===== config.mk =====
export PLATFORM = asap7
export DESIGN_NAME = sdram_ref_arbiter
export DESIGN_NICKNAME = d
export VERILOG_FILES = /design/src/rtl/sdram_ref_arbiter.sv
export SDC_FILE = /design/constraint.sdc
export NUM_CORES = 1
export LEC_CHECK = 0
export BUFFER_PORTS_ARGS = -buffer_cell BUFx2_ASAP7_75t_R
export CAP_MARGIN = 10
export CORE_UTILIZATION = 30
export CORNER = TC
export CTS_BUF_LIST = BUFx8_ASAP7_75t_R
export CTS_CLUSTER_SIZE = 12
export DETAILED_ROUTE_END_ITERATION = 10
export GPL_ROUTABILITY_DRIVEN = 0
export MAX_ROUTING_LAYER = M5
export PLACE_DENSITY = 0.58
export REMOVE_ABC_BUFFERS = 1
export SYNTH_ARGS = -nofsm -noshare
export SYNTH_HDL_FRONTEND = slang
export SYNTH_SLANG_ARGS = --single-unit
export TNS_END_PERCENT = 1

===== constraint.sdc =====
# times in ps, capacitances in fF
create_clock -name Clk -period 320 [get_ports Clk]
set_clock_uncertainty 5 [all_clocks]
set_input_delay 80 -clock Clk [delete_from_list [all_inputs] [get_ports Clk]]
set_output_delay 80 -clock Clk [all_outputs]
set_load 1 [all_outputs]

===== src/rtl/sdram_ref_arbiter.sv =====
// sdram_ref_arbiter: periodic auto-refresh bookkeeping plus fixed-priority
// grant (refresh > write > read) for the SDRAM command sequencers.
//   Clk, Rst_n          : clock, asynchronous active-low reset
//   init_done           : power-up init finished (only honoured in S_INIT)
//   wr_req, rd_req      : level requests, not latched
//   *_opt_done          : one-cycle completion pulses from each sequencer
//   auto_refre_en/wr_en/rd_en : one-hot grant enables
//   ref_pend            : number of refreshes owed
//   ref_overflow        : sticky, a refresh tick was lost at saturation
module sdram_ref_arbiter #(
    parameter int REF_PERIOD = 1562,
    parameter int PEND_MAX   = 8,
    parameter int PW         = 4
) (
    input  logic          Clk,
    input  logic          Rst_n,
    input  logic          init_done,
    input  logic          wr_req,
    input  logic          rd_req,
    input  logic          ref_opt_done,
    input  logic          wr_opt_done,
    input  logic          rd_opt_done,
    output logic          auto_refre_en,
    output logic          wr_en,
    output logic          rd_en,
    output logic [PW-1:0] ref_pend,
    output logic          ref_overflow
);
    localparam int CW = $clog2(REF_PERIOD + 1);
    typedef enum logic [2:0] {S_INIT, S_IDLE, S_AREF, S_WRITE, S_READ} state_t;
    state_t        state_q, state_d;
    logic [CW-1:0] cnt_q, cnt_d;
    logic [PW-1:0] pend_q, pend_d;
    logic          ovf_q, ovf_d;
    logic          tick, ref_done;
    always_comb begin
        tick     = (state_q != S_INIT) && (cnt_q == CW'(REF_PERIOD - 1));
        ref_done = (state_q == S_AREF) && ref_opt_done;
        cnt_d    = (state_q == S_INIT || tick) ? '0 : cnt_q + CW'(1);
        pend_d   = pend_q;
        ovf_d    = ovf_q;
        // A tick and a completed refresh in the same cycle cancel out.
        if (tick && !ref_done) begin
            pend_d = (pend_q == PW'(PEND_MAX)) ? pend_q : pend_q + PW'(1);
            ovf_d  = ovf_q || (pend_q == PW'(PEND_MAX));
        end else if (ref_done && !tick) begin
            pend_d = (pend_q == '0) ? pend_q : pend_q - PW'(1);
        end
        state_d = state_q;
        case (state_q)
            S_INIT:  state_d = init_done ? S_IDLE : S_INIT;
            S_IDLE:  state_d = (pend_q != '0) ? S_AREF :
                               wr_req         ? S_WRITE :
                               rd_req         ? S_READ : S_IDLE;
            S_AREF:  state_d = ref_opt_done ? S_IDLE : S_AREF;
            S_WRITE: state_d = wr_opt_done  ? S_IDLE : S_WRITE;
            S_READ:  state_d = rd_opt_done  ? S_IDLE : S_READ;
            default: state_d = S_INIT;
        endcase
    end
    always_ff @(posedge Clk or negedge Rst_n) begin
        if (!Rst_n) begin
            state_q <= S_INIT;
            cnt_q   <= '0;
            pend_q  <= '0;
            ovf_q   <= 1'b0;
        end else begin
            state_q <= state_d;
            cnt_q   <= cnt_d;
            pend_q  <= pend_d;
            ovf_q   <= ovf_d;
        end
    end
    // Enables fall in the done cycle so a sequencer never sees a stale grant.
    assign auto_refre_en = (state_q == S_AREF)  && !ref_opt_done;
    assign wr_en         = (state_q == S_WRITE) && !wr_opt_done;
    assign rd_en         = (state_q == S_READ)  && !rd_opt_done;
    assign ref_pend      = pend_q;
    assign ref_overflow  = ovf_q;
endmodule


==> impl_metrics.py, run 1 <==
metrics = {
    "synthesis": {
        "yosysUniqueCellTypes": 22,
        "synth_seq_cells": 19,
        "yosysSeqAreaShare_pct": 46.1,
        "ys_warn_count": 1,
        "postSynthCellCount": 115,
        "synth_area_um2": 15.6,
        "synth_area_per_cell_um2": 0.136,
    },
    "cells_and_area": {
        "n_fill_cell": 286,
        "fin_nets": 171,
        "mostFrequentLayoutCells": "19 x INVx1, 19 x DFFASRHQNx1, 19 x TIEHIx1, 16 x AND3x1, 15 x BUFx2",
        "syn_to_final_growth_pct": 30.5,
        "stdcell_area_um2": 20.4,
        "antenna_cells": 0,
        "final_core_util_pct": 40.4,
        "drive_gt1_share_pct": 28.0,
    },
    "floorplan": {
        "die-height_um": 9.21,
        "num_io_pins": 16,
        "floorplan.rows": 26,
        "initial_core_util_pct": 31.0,
        "core_um2": 50.4,
        "fp.dieW_um": 9.21,
        "dieArea_um2": 84.9,
    },
    "clock_network": {
        "cts_tree": "built",
        "clockBufferDepth": 2,
        "htreeDepth": 1,
        "hold_buffers": 0,
        "post-cts-setup-buffers": 0,
        "cts_resized": 0,
        "cts_root_buffer": "BUFx8",
        "cts_buffers": 3,
        "path_clk_slew_ps": 15,
        "clk_latency_ps": 44,
        "cts_sinks": 19,
    },
    "place": {
        "detailedPlace.worstSlack_ps": 17.3,
        "port_buffers": 15,
        "dpl_cell_area_um2": 19.8,
        "dp_hpwl_um": 232,
    },
    "min_path": {
        "min-delay-path-class": "in2async",
    },
    "worst_setup_path": {
        "crit_fanout": 4,
        "worst_ep_required_time_ps": 355,
        "ff2ff_setup_slack_ps": 18,
        "path_class": "reg2reg",
        "arrival_ps": 337,
        "timing.rr.end": "ref_pend[2]",
        "rr_worst_depth": 8,
        "cp-end-kind": "register",
        "r2r_start": "cnt_q[2]",
        "start_kind": "register",
        "critPathLaunch": "cnt_q[2]",
    },
    "route": {
        "vias_per_cell": 5.46,
        "dr.pass1.iters": 2,
        "ant_nets": 0,
        "num_vias": 1163,
        "post_drt_wl_per_cell_um": 1.37,
        "wl_um": 291,
        "drc": 0,
        "detail_route.iter0.violations": 5,
    },
    "power": {
        "switching_share_pct": 34.5,
        "power_frac_seq_pct": 34.0,
        "power_frac_comb_pct": 39.8,
        "p_int_w": 0.000137,
        "p_leak_nw": 15.5,
        "p_switching_w": 0.0000722,
        "power_density_nw_per_um2": 10300,
        "vdd_drop_max_mv": 2.39,
        "clockPowerShare_pct": 26.2,
    },
    "run_status": {
        "status": "completed",
    },
    "sta": {
        "setup_tns_ps": 0,
        "fmax_ghz": 3.31,
        "fin_crit_sh_pct": 94.3,
        "drv_slew": 0,
        "grt_setup_unrepaired": "false",
        "finalHoldViolCount": 0,
        "slew_headroom_pct": 72.6,
        "fin_crit_ps": 302,
        "final-setup-viol-count": 0,
        "fin_ws_ps": 18.1,
        "worstMarginPinSlew_ps": 87.6,
    },
    "grt": {
        "m2_usage_pct": 9.30,
        "grt_max_degree": 20,
        "grt_pass1_vias": 1182,
        "grt.busiest_layer": "M3",
        "m4_usage_pct": 1.33,
        "grt-ovfl-total": 0,
        "grt_pass1_wl_um": 494,
        "grt_use_m3_pct": 9.62,
        "grt_util_all_layers_pct": 5.80,
    },
    "flow_run": {
        "max_cap_viol_count": 0,
    },
}
power by group through the flow:
stage,Clock (W),Sequential [W],Combinational (W)
6_report,0.0000549,0.0000711,0.0000834
5_1_grt,0.0000582,0.0000722,0.0000880
4_1_cts,0.0000559,0.0000714,0.0000840
3_5_place_dp,0,0.0000724,0.0000838
3_3_place_gp,0,0.0000721,0.0000826
2_1_floorplan,0,0.0000762,0.0000572
metal layers:
metal | routed length (um) | vias to the layer above | part of all wire [%]
M1 | - | 456 | -
M2 | 116 | 643 | 40
M3 | 151 | 52 | 52
M4 | 15 | 12 | 5.2
M5 | 8 | 0 | 2.7
M6 | 0 | 0 | 0
M7 | 0 | - | 0
registers in the layout (all words and copies together) (netlist names):
signal and flops:
ref_overflow 1, state_q 3, cnt_q 11, ref_pend 4
area by class of cell:
| class | count | area, um^2 | area share, % |
|---|---|---|---|
| multi-input combinational | 76 | 7.51 | 36.8 |
| sequential | 19 | 7.20 | 35.3 |
| timing repair buffer | 25 | 1.97 | 9.66 |
| tap | 52 | 1.52 | 7.44 |
| tie | 19 | 0.831 | 4.08 |
| inverter | 18 | 0.787 | 3.86 |
| clock buffer | 3 | 0.525 | 2.58 |
| clock inverter | 1 | 0.0437 | 0.215 |
Yosys cell counts, drive strengths merged:
| library cell | number | area, um^2 |
|---|---|---|
| AND2 | 5 | 0.496 |
| FA | 1 | 0.204 |
| OR2 | 4 | 0.350 |
| TIEHI | 1 | 0.0437 |
| XNOR2 | 2 | 0.321 |
| AO21 | 3 | 0.262 |
| NOR2 | 2 | 0.175 |
| BUF | 1 | 0.0729 |
| DFFASRHQN | 19 | 7.20 |
| OA211 | 1 | 0.117 |
| OAI21 | 2 | 0.233 |
| OA21 | 3 | 0.306 |
| XOR2 | 2 | 0.321 |
| AND3 | 16 | 1.40 |
| NAND2 | 11 | 0.962 |
| NAND3 | 1 | 0.160 |
| AOI21 | 1 | 0.117 |
| OR4 | 6 | 0.612 |
| AND4 | 5 | 0.510 |
| OR3 | 11 | 0.962 |
| INV | 18 | 0.787 |
how the worst max path moves through the flow:
stage	end	slack [ps]
after detailed placement	ref_pend[2]	17
after floorplan	cnt_q[10]	2
final	ref_pend[2]	18
after CTS	ref_pend[2]	17
after global placement	ref_pend[2]	22
after global routing	ref_pend[2]	8
per-stage QoR:
step,hold WS (ps),cells,power (W)
final,41.0,213,0.000209
after global routing,42.1,213,0.000218
after CTS,42.0,213,0.000211
after detailed placement,66.9,209,0.000156
after global placement,63.7,209,0.000155
after floorplan,53.8,132,0.000133
critical path, stage by stage, from the launching register on:
cell         delay, ps
DFFASRHQNx1         70
INVx1               13
OR4x1               40
OR4x1               39
OR2x2               27
FAx1                26
OR4x1               22
OA21x2              22
XNOR2x2             34
kinds of logic after synthesis:
kind of cell / after synthesis / share of synthesized area (%)
and+or+nand+nor: 61 / 36.0
buffers and inverters: 19 / 5.51
DFF: 19 / 46.1
AOI/OAI and AO/OA: 10 / 6.63
xor gates and xnor gates: 4 / 4.11
adders and majority gates: 1 / 1.31
other: 1 / 0.280
(Power assumes the default switching activity.)
==> run 2, diff against run 1 <==
ABC_AREA = 1   (was unset)
CTS_CLUSTER_SIZE = 25   (was 12)
PLACE_DENSITY = 0.57   (was 0.58)
==> run 2 against run 1 <==
Against the previous run:
- synthesized cell count up 31%
- area after synthesis grew 30%
- worst hold slack lost 0.21 ps
- power rose by 17%
- utilization decreased by 2.8 points
==> impl_metrics.py, run 2 <==
metrics = {
    "run_status": {
        "status": "completed",
    },
    "worst_setup_path": {
        "timing.rr.end": "ref_pend[2]",
        "critPathMaxStageDelay_ps": 77,
        "worst_ep_required_time_ps": 235,
        "crit_fanout": 4,
        "path_class": "reg2out",
        "path_buf_inv": 2,
        "arrival_ps": 218,
        "path_cells": "INVx2 > AND3x1 > AND2x2 > BUFx2",
        "start_kind": "register",
        "ff2ff_setup_slack_ps": 22,
        "r2r_start": "state_q[2]",
        "crit_family": "flip-flops",
        "slowest_stage": "DFFASRHQNx1",
        "rr_worst_depth": 8,
        "cp-end-kind": "output port",
    },
    "power": {
        "p_leak_nw": 19.2,
        "vdd_drop_max_mv": 2.52,
        "power_density_nw_per_um2": 9780,
    },
    "floorplan": {
        "num_io_pins": 16,
        "die-height_um": 10.2,
        "initial_core_util_pct": 30.6,
        "floorplan.rows": 30,
        "core_um2": 66.5,
        "dieArea_um2": 105,
        "fp.dieW_um": 10.2,
    },
    "synthesis": {
        "synth_seq_cells": 19,
        "synth_area_um2": 20.4,
        "ys.flop_type": "DFFASRHQNx1",
        "yosysUniqueCellTypes": 30,
        "synth_area_per_cell_um2": 0.135,
        "synthTopCellsByArea": "DFFASRHQNx1 35%, NAND2x1 9.0%, AND3x1 6.0%",
        "ys_warn_count": 1,
        "synth_common_cells": "22 x INVx1, 21 x NAND2x1, 19 x DFFASRHQNx1",
        "yosysSeqAreaShare_pct": 35.4,
        "ys_async_sr_fraction_pct": 100,
        "synth_top_area_share_pct": 35.4,
        "yosysTopAreaCell": "DFFASRHQNx1",
        "postSynthCellCount": 151,
        "yosysMostFrequentCell": "INVx1",
    },
    "route": {
        "drc": 0,
        "num_vias": 1346,
        "wl_m2_um": 154,
        "dr.pass1.iters": 2,
        "ant_nets": 0,
        "detail_route.iter0.violations": 43,
        "vias_per_cell": 5.28,
        "post_drt_wl_per_cell_um": 1.36,
        "wl_m4_um": 20,
        "wl_um": 348,
        "m3_length_um": 161,
    },
    "place": {
        "dp_cells": 251,
        "dp_hpwl_um": 278,
        "port_buffers": 15,
    },
    "clock_network": {
        "cts_root_buffer": "BUFx8",
        "cts_resized": 0,
        "path_clk_slew_ps": 16,
        "clk_latency_ps": 45,
        "cts_sinks": 19,
        "hold_buffers": 0,
        "cts_buffers": 3,
        "htreeDepth": 1,
        "clockBufferDepth": 2,
        "cts_tree": "built",
        "post-cts-setup-buffers": 0,
    },
    "sta": {
        "fin_crit_ps": 303,
        "fin_crit_sh_pct": 94.5,
        "drv_slew": 0,
        "worstMarginPinSlew_ps": 86.6,
        "grt_setup_unrepaired": "false",
        "slew_headroom_pct": 72.9,
        "setup_tns_ps": 0,
        "fmax_ghz": 3.31,
        "final-setup-viol-count": 0,
        "finalHoldViolCount": 0,
    },
    "grt": {
        "grt-ovfl-total": 0,
        "grt_pass1_vias": 1303,
        "grt_max_degree": 20,
        "grt_pass1_wl_um": 595,
        "grt_util_all_layers_pct": 5.83,
    },
    "cells_and_area": {
        "largest_reg_flops": 11,
        "fin_nets": 205,
        "final_common_cell": "INVx1",
        "mostFrequentLayoutCells": "23 x INVx1, 21 x NAND2x1, 19 x DFFASRHQNx1, 19 x TIEHIx1, 15 x BUFx2",
        "instances_no_fill": 255,
        "final_core_util_pct": 37.7,
        "drive_gt1_share_pct": 29.7,
        "regMostFlops": "cnt_q",
        "syn_to_final_growth_pct": 23.1,
        "antenna_cells": 0,
    },
    "min_path": {
        "min-delay-path-class": "in2async",
    },
    "flow_run": {
        "max_cap_viol_count": 0,
    },
}
run 2: layout make-up:
| cell class | instances | area, um^2 |
|---|---|---|
| Fill cell | 358 | 41.4 |
| Multi-Input combinational cell | 102 | 11.5 |
| Sequential cell | 19 | 7.20 |
| Timing Repair Buffer | 24 | 1.88 |
| Tap cell | 60 | 1.75 |
| Inverter | 27 | 1.27 |
| Tie cell | 19 | 0.831 |
| Clock buffer | 3 | 0.525 |
| Clock inverter | 1 | 0.0437 |
run 2: routing by layer:
layer	global-route usage [%]	vias to the layer above	part of all wire [%]
M4	1.00	11	5.7
M3	8.29	42	46
M1	-	543	-
M7	-	-	0
M5	1.63	0	2.9
M6	-	0	0
M2	11.0	750	44
run 2: worst register-to-register path: cells and delay by family, from the launching register on:
family,cells,stage delay (ps)
AO/OA/AOI/OAI,1,13
XOR/XNOR,1,44
adder cells (fa/ha/maj),1,35
buffers and inverters,1,19
flip-flops,1,75
AND/OR/NAND/NOR,4,92
run 2: report_power, final:
group          switching (W)  leakage (nW)  internal, W  total [W]
Combinational      0.0000609          15.6    0.0000478   0.000109
Clock              0.0000239         0.742    0.0000325  0.0000564
Sequential         0.0000161          2.88    0.0000638  0.0000799
run 2: kinds of logic after synthesis:
kind of cell / synth area share [%]
XOR/XNOR: 2.36
buffers and inverters: 7.66
other: 0.215
adder cells (fa/ha/maj): 1.00
AO/OA/AOI/OAI: 9.67
flip-flops: 35.4
AND/OR/NAND/NOR: 43.7
run 2: through the flow:
step	instance area [um^2]	hold WS (ps)	worst slack, ps	total power [W]
2_1_floorplan	20.8	48.5	28.2	0.000165
3_3_place_gp	24.5	53.9	25.3	0.000189
3_5_place_dp	24.5	51.1	21.3	0.000189
4_1_cts	25.0	41.8	17.7	0.000246
5_1_grt	25.0	43.3	9.22	0.000254
6_report	25.0	40.8	17.5	0.000245
run 2: worst max path at each step:
stage                     depth (start not counted)        from     endpoint  slack (ps)
after floorplan                                   8    cnt_q[6]  ref_pend[2]          28
after global placement                            7  state_q[2]  ref_pend[1]          25
after detailed placement                          8  state_q[2]  ref_pend[2]          21
after CTS                                         4  state_q[2]        rd_en          18
after global routing                              8  state_q[2]  ref_pend[2]           9
final                                             4  state_q[2]        rd_en          17
==> run 3, diff against run 2 <==
REMOVE_ABC_BUFFERS = unset   (was 1)
==> run 3 against run 2 <==
Against the previous run:
- count of clock-buffer cells in the layout is the same
- worst hold slack lost 1.3 ps
- sequential power grew 3.8%
- worst setup slack gained 0.34 ps
- cell count is the same
- design area is the same
- critical path depth is the same
- utilization is the same
- via count shrank 2.2%
- sequential cell count is the same
- die area is the same
- critical path type unchanged
- critical endpoint unchanged
- highest routed layer unchanged
==> impl_metrics.py, run 3 (synthesis results as in run 2) <==
metrics = {
    "run_status": {
        "status": "completed",
    },
    "route": {
        "vias_per_cell": 5.16,
        "wl_m2_um": 153,
        "wl_um": 336,
        "post_drt_wl_per_cell_um": 1.32,
        "detail_route.iter0.violations": 19,
        "m3_length_um": 151,
        "drc": 0,
        "dr.pass1.iters": 2,
        "num_vias": 1316,
        "wl_m4_um": 17,
        "ant_nets": 0,
    },
    "cells_and_area": {
        "drive_gt1_share_pct": 29.7,
        "mostFrequentLayoutCells": "23 x INVx1, 21 x NAND2x1, 19 x DFFASRHQNx1, 19 x TIEHIx1, 15 x BUFx2",
        "regMostFlops": "cnt_q",
        "largest_reg_flops": 11,
        "final_common_cell": "INVx1",
        "fin_nets": 205,
        "antenna_cells": 0,
        "syn_to_final_growth_pct": 23.1,
    },
    "clock_network": {
        "cts_resized": 0,
        "cts_buffers": 3,
        "hold_buffers": 0,
        "clk_latency_ps": 45,
        "cts_root_buffer": "BUFx8",
        "cts_tree": "built",
        "path_clk_slew_ps": 15,
        "clockBufferDepth": 2,
        "cts_sinks": 19,
        "post-cts-setup-buffers": 0,
        "htreeDepth": 1,
    },
    "grt": {
        "grt_util_all_layers_pct": 5.79,
        "grt_pass1_vias": 1315,
        "grt_max_degree": 20,
        "grt_pass1_wl_um": 580,
        "grt-ovfl-total": 0,
    },
    "floorplan": {
        "num_io_pins": 16,
        "initial_core_util_pct": 30.6,
        "fp.dieW_um": 10.2,
        "dieArea_um2": 105,
        "die-height_um": 10.2,
        "core_um2": 66.5,
        "floorplan.rows": 30,
    },
    "worst_setup_path": {
        "start_kind": "register",
        "cp-end-kind": "output port",
        "worst_ep_required_time_ps": 235,
        "slowest_stage": "DFFASRHQNx1",
        "critPathMaxStageDelay_ps": 77,
        "path_cells": "INVx2 > AND3x1 > AND2x2 > BUFx2",
        "path_class": "reg2out",
        "critPathLaunch": "state_q[2]",
        "arrival_ps": 217,
        "path_buf_inv": 2,
        "r2r_start": "state_q[2]",
        "crit_family": "flip-flops",
        "crit_fanout": 4,
        "ff2ff_setup_slack_ps": 21,
    },
    "place": {
        "dp_hpwl_um": 272,
        "detailedPlace.worstSlack_ps": 19.8,
        "port_buffers": 15,
    },
    "sta": {
        "drv_slew": 0,
        "slew_headroom_pct": 73.2,
        "final-setup-viol-count": 0,
        "fin_crit_sh_pct": 94.4,
        "finalHoldViolCount": 0,
        "grt_setup_unrepaired": "false",
        "fin_crit_ps": 302,
        "fin_ws_ps": 17.8,
        "fmax_ghz": 3.31,
        "worstMarginPinSlew_ps": 85.8,
        "setup_tns_ps": 0,
    },
    "min_path": {
        "min-delay-path-class": "in2async",
    },
    "flow_run": {
        "max_cap_viol_count": 0,
    },
    "power": {
        "p_leak_nw": 19.2,
        "power_density_nw_per_um2": 9740,
        "vdd_drop_max_mv": 2.14,
    },
}
-- run 3: cell counts in the layout (fill, tap and decap cells not counted) --
No cell type changed its count.
-- run 3: path summary, 6_finish.rpt --
| path | depth (start not counted) | end |
|---|---|---|
| hold / removal | 1 | cnt_q[3] |
| max in group asynchronous | 1 | ref_pend[3] |
| setup / recovery | 4 | rd_en |
| hold reg to reg | 1 | ref_overflow |
| setup reg to reg | 8 | ref_pend[2] |
| min in group Clk | 1 | ref_overflow |
-- run 3: area by class of cell --
class | instances | area (um^2)
fill | 361 | 41.4
multi-input combinational | 102 | 11.5
sequential | 19 | 7.20
timing repair buffer | 24 | 1.88
tap | 60 | 1.75
inverter | 27 | 1.27
tie | 19 | 0.831
clock buffer | 3 | 0.525
clock inverter | 1 | 0.0437
-- run 3: power breakdown --
group	internal (W)	leakage, nW	switching, W	total, W
logic	0.0000474	15.6	0.0000570	0.000105
clock network	0.0000325	0.742	0.0000240	0.0000565
registers	0.0000638	2.88	0.0000190	0.0000829
total	0.000144	19.2	0.000100	0.000244
-- run 3: per-layer routing --
metal	up-vias	part of all wire, %	global-route usage [%]
M1	543	-	-
M2	720	46	10.9
M3	39	45	8.19
M4	14	5.1	0.881
M5	0	3.9	1.79
M6	0	0	-
M7	-	0	-
-- run 3: through the flow --
step / power (W) / cell area [um^2] / cells / hold slack (ps) / utilization (%)
final: 0.000244 / 25.0 / 255 / 39.5 / 37.7
after floorplan: 0.000173 / 21.1 / 169 / 48.5 / -
after global routing: 0.000254 / 25.0 / 255 / 41.8 / 37.7
after detailed placement: 0.000189 / 24.5 / 251 / 50.4 / 36.8
after global placement: 0.000189 / 24.5 / 251 / 54.1 / 36.8
after CTS: 0.000246 / 25.0 / 255 / 42.1 / 37.7
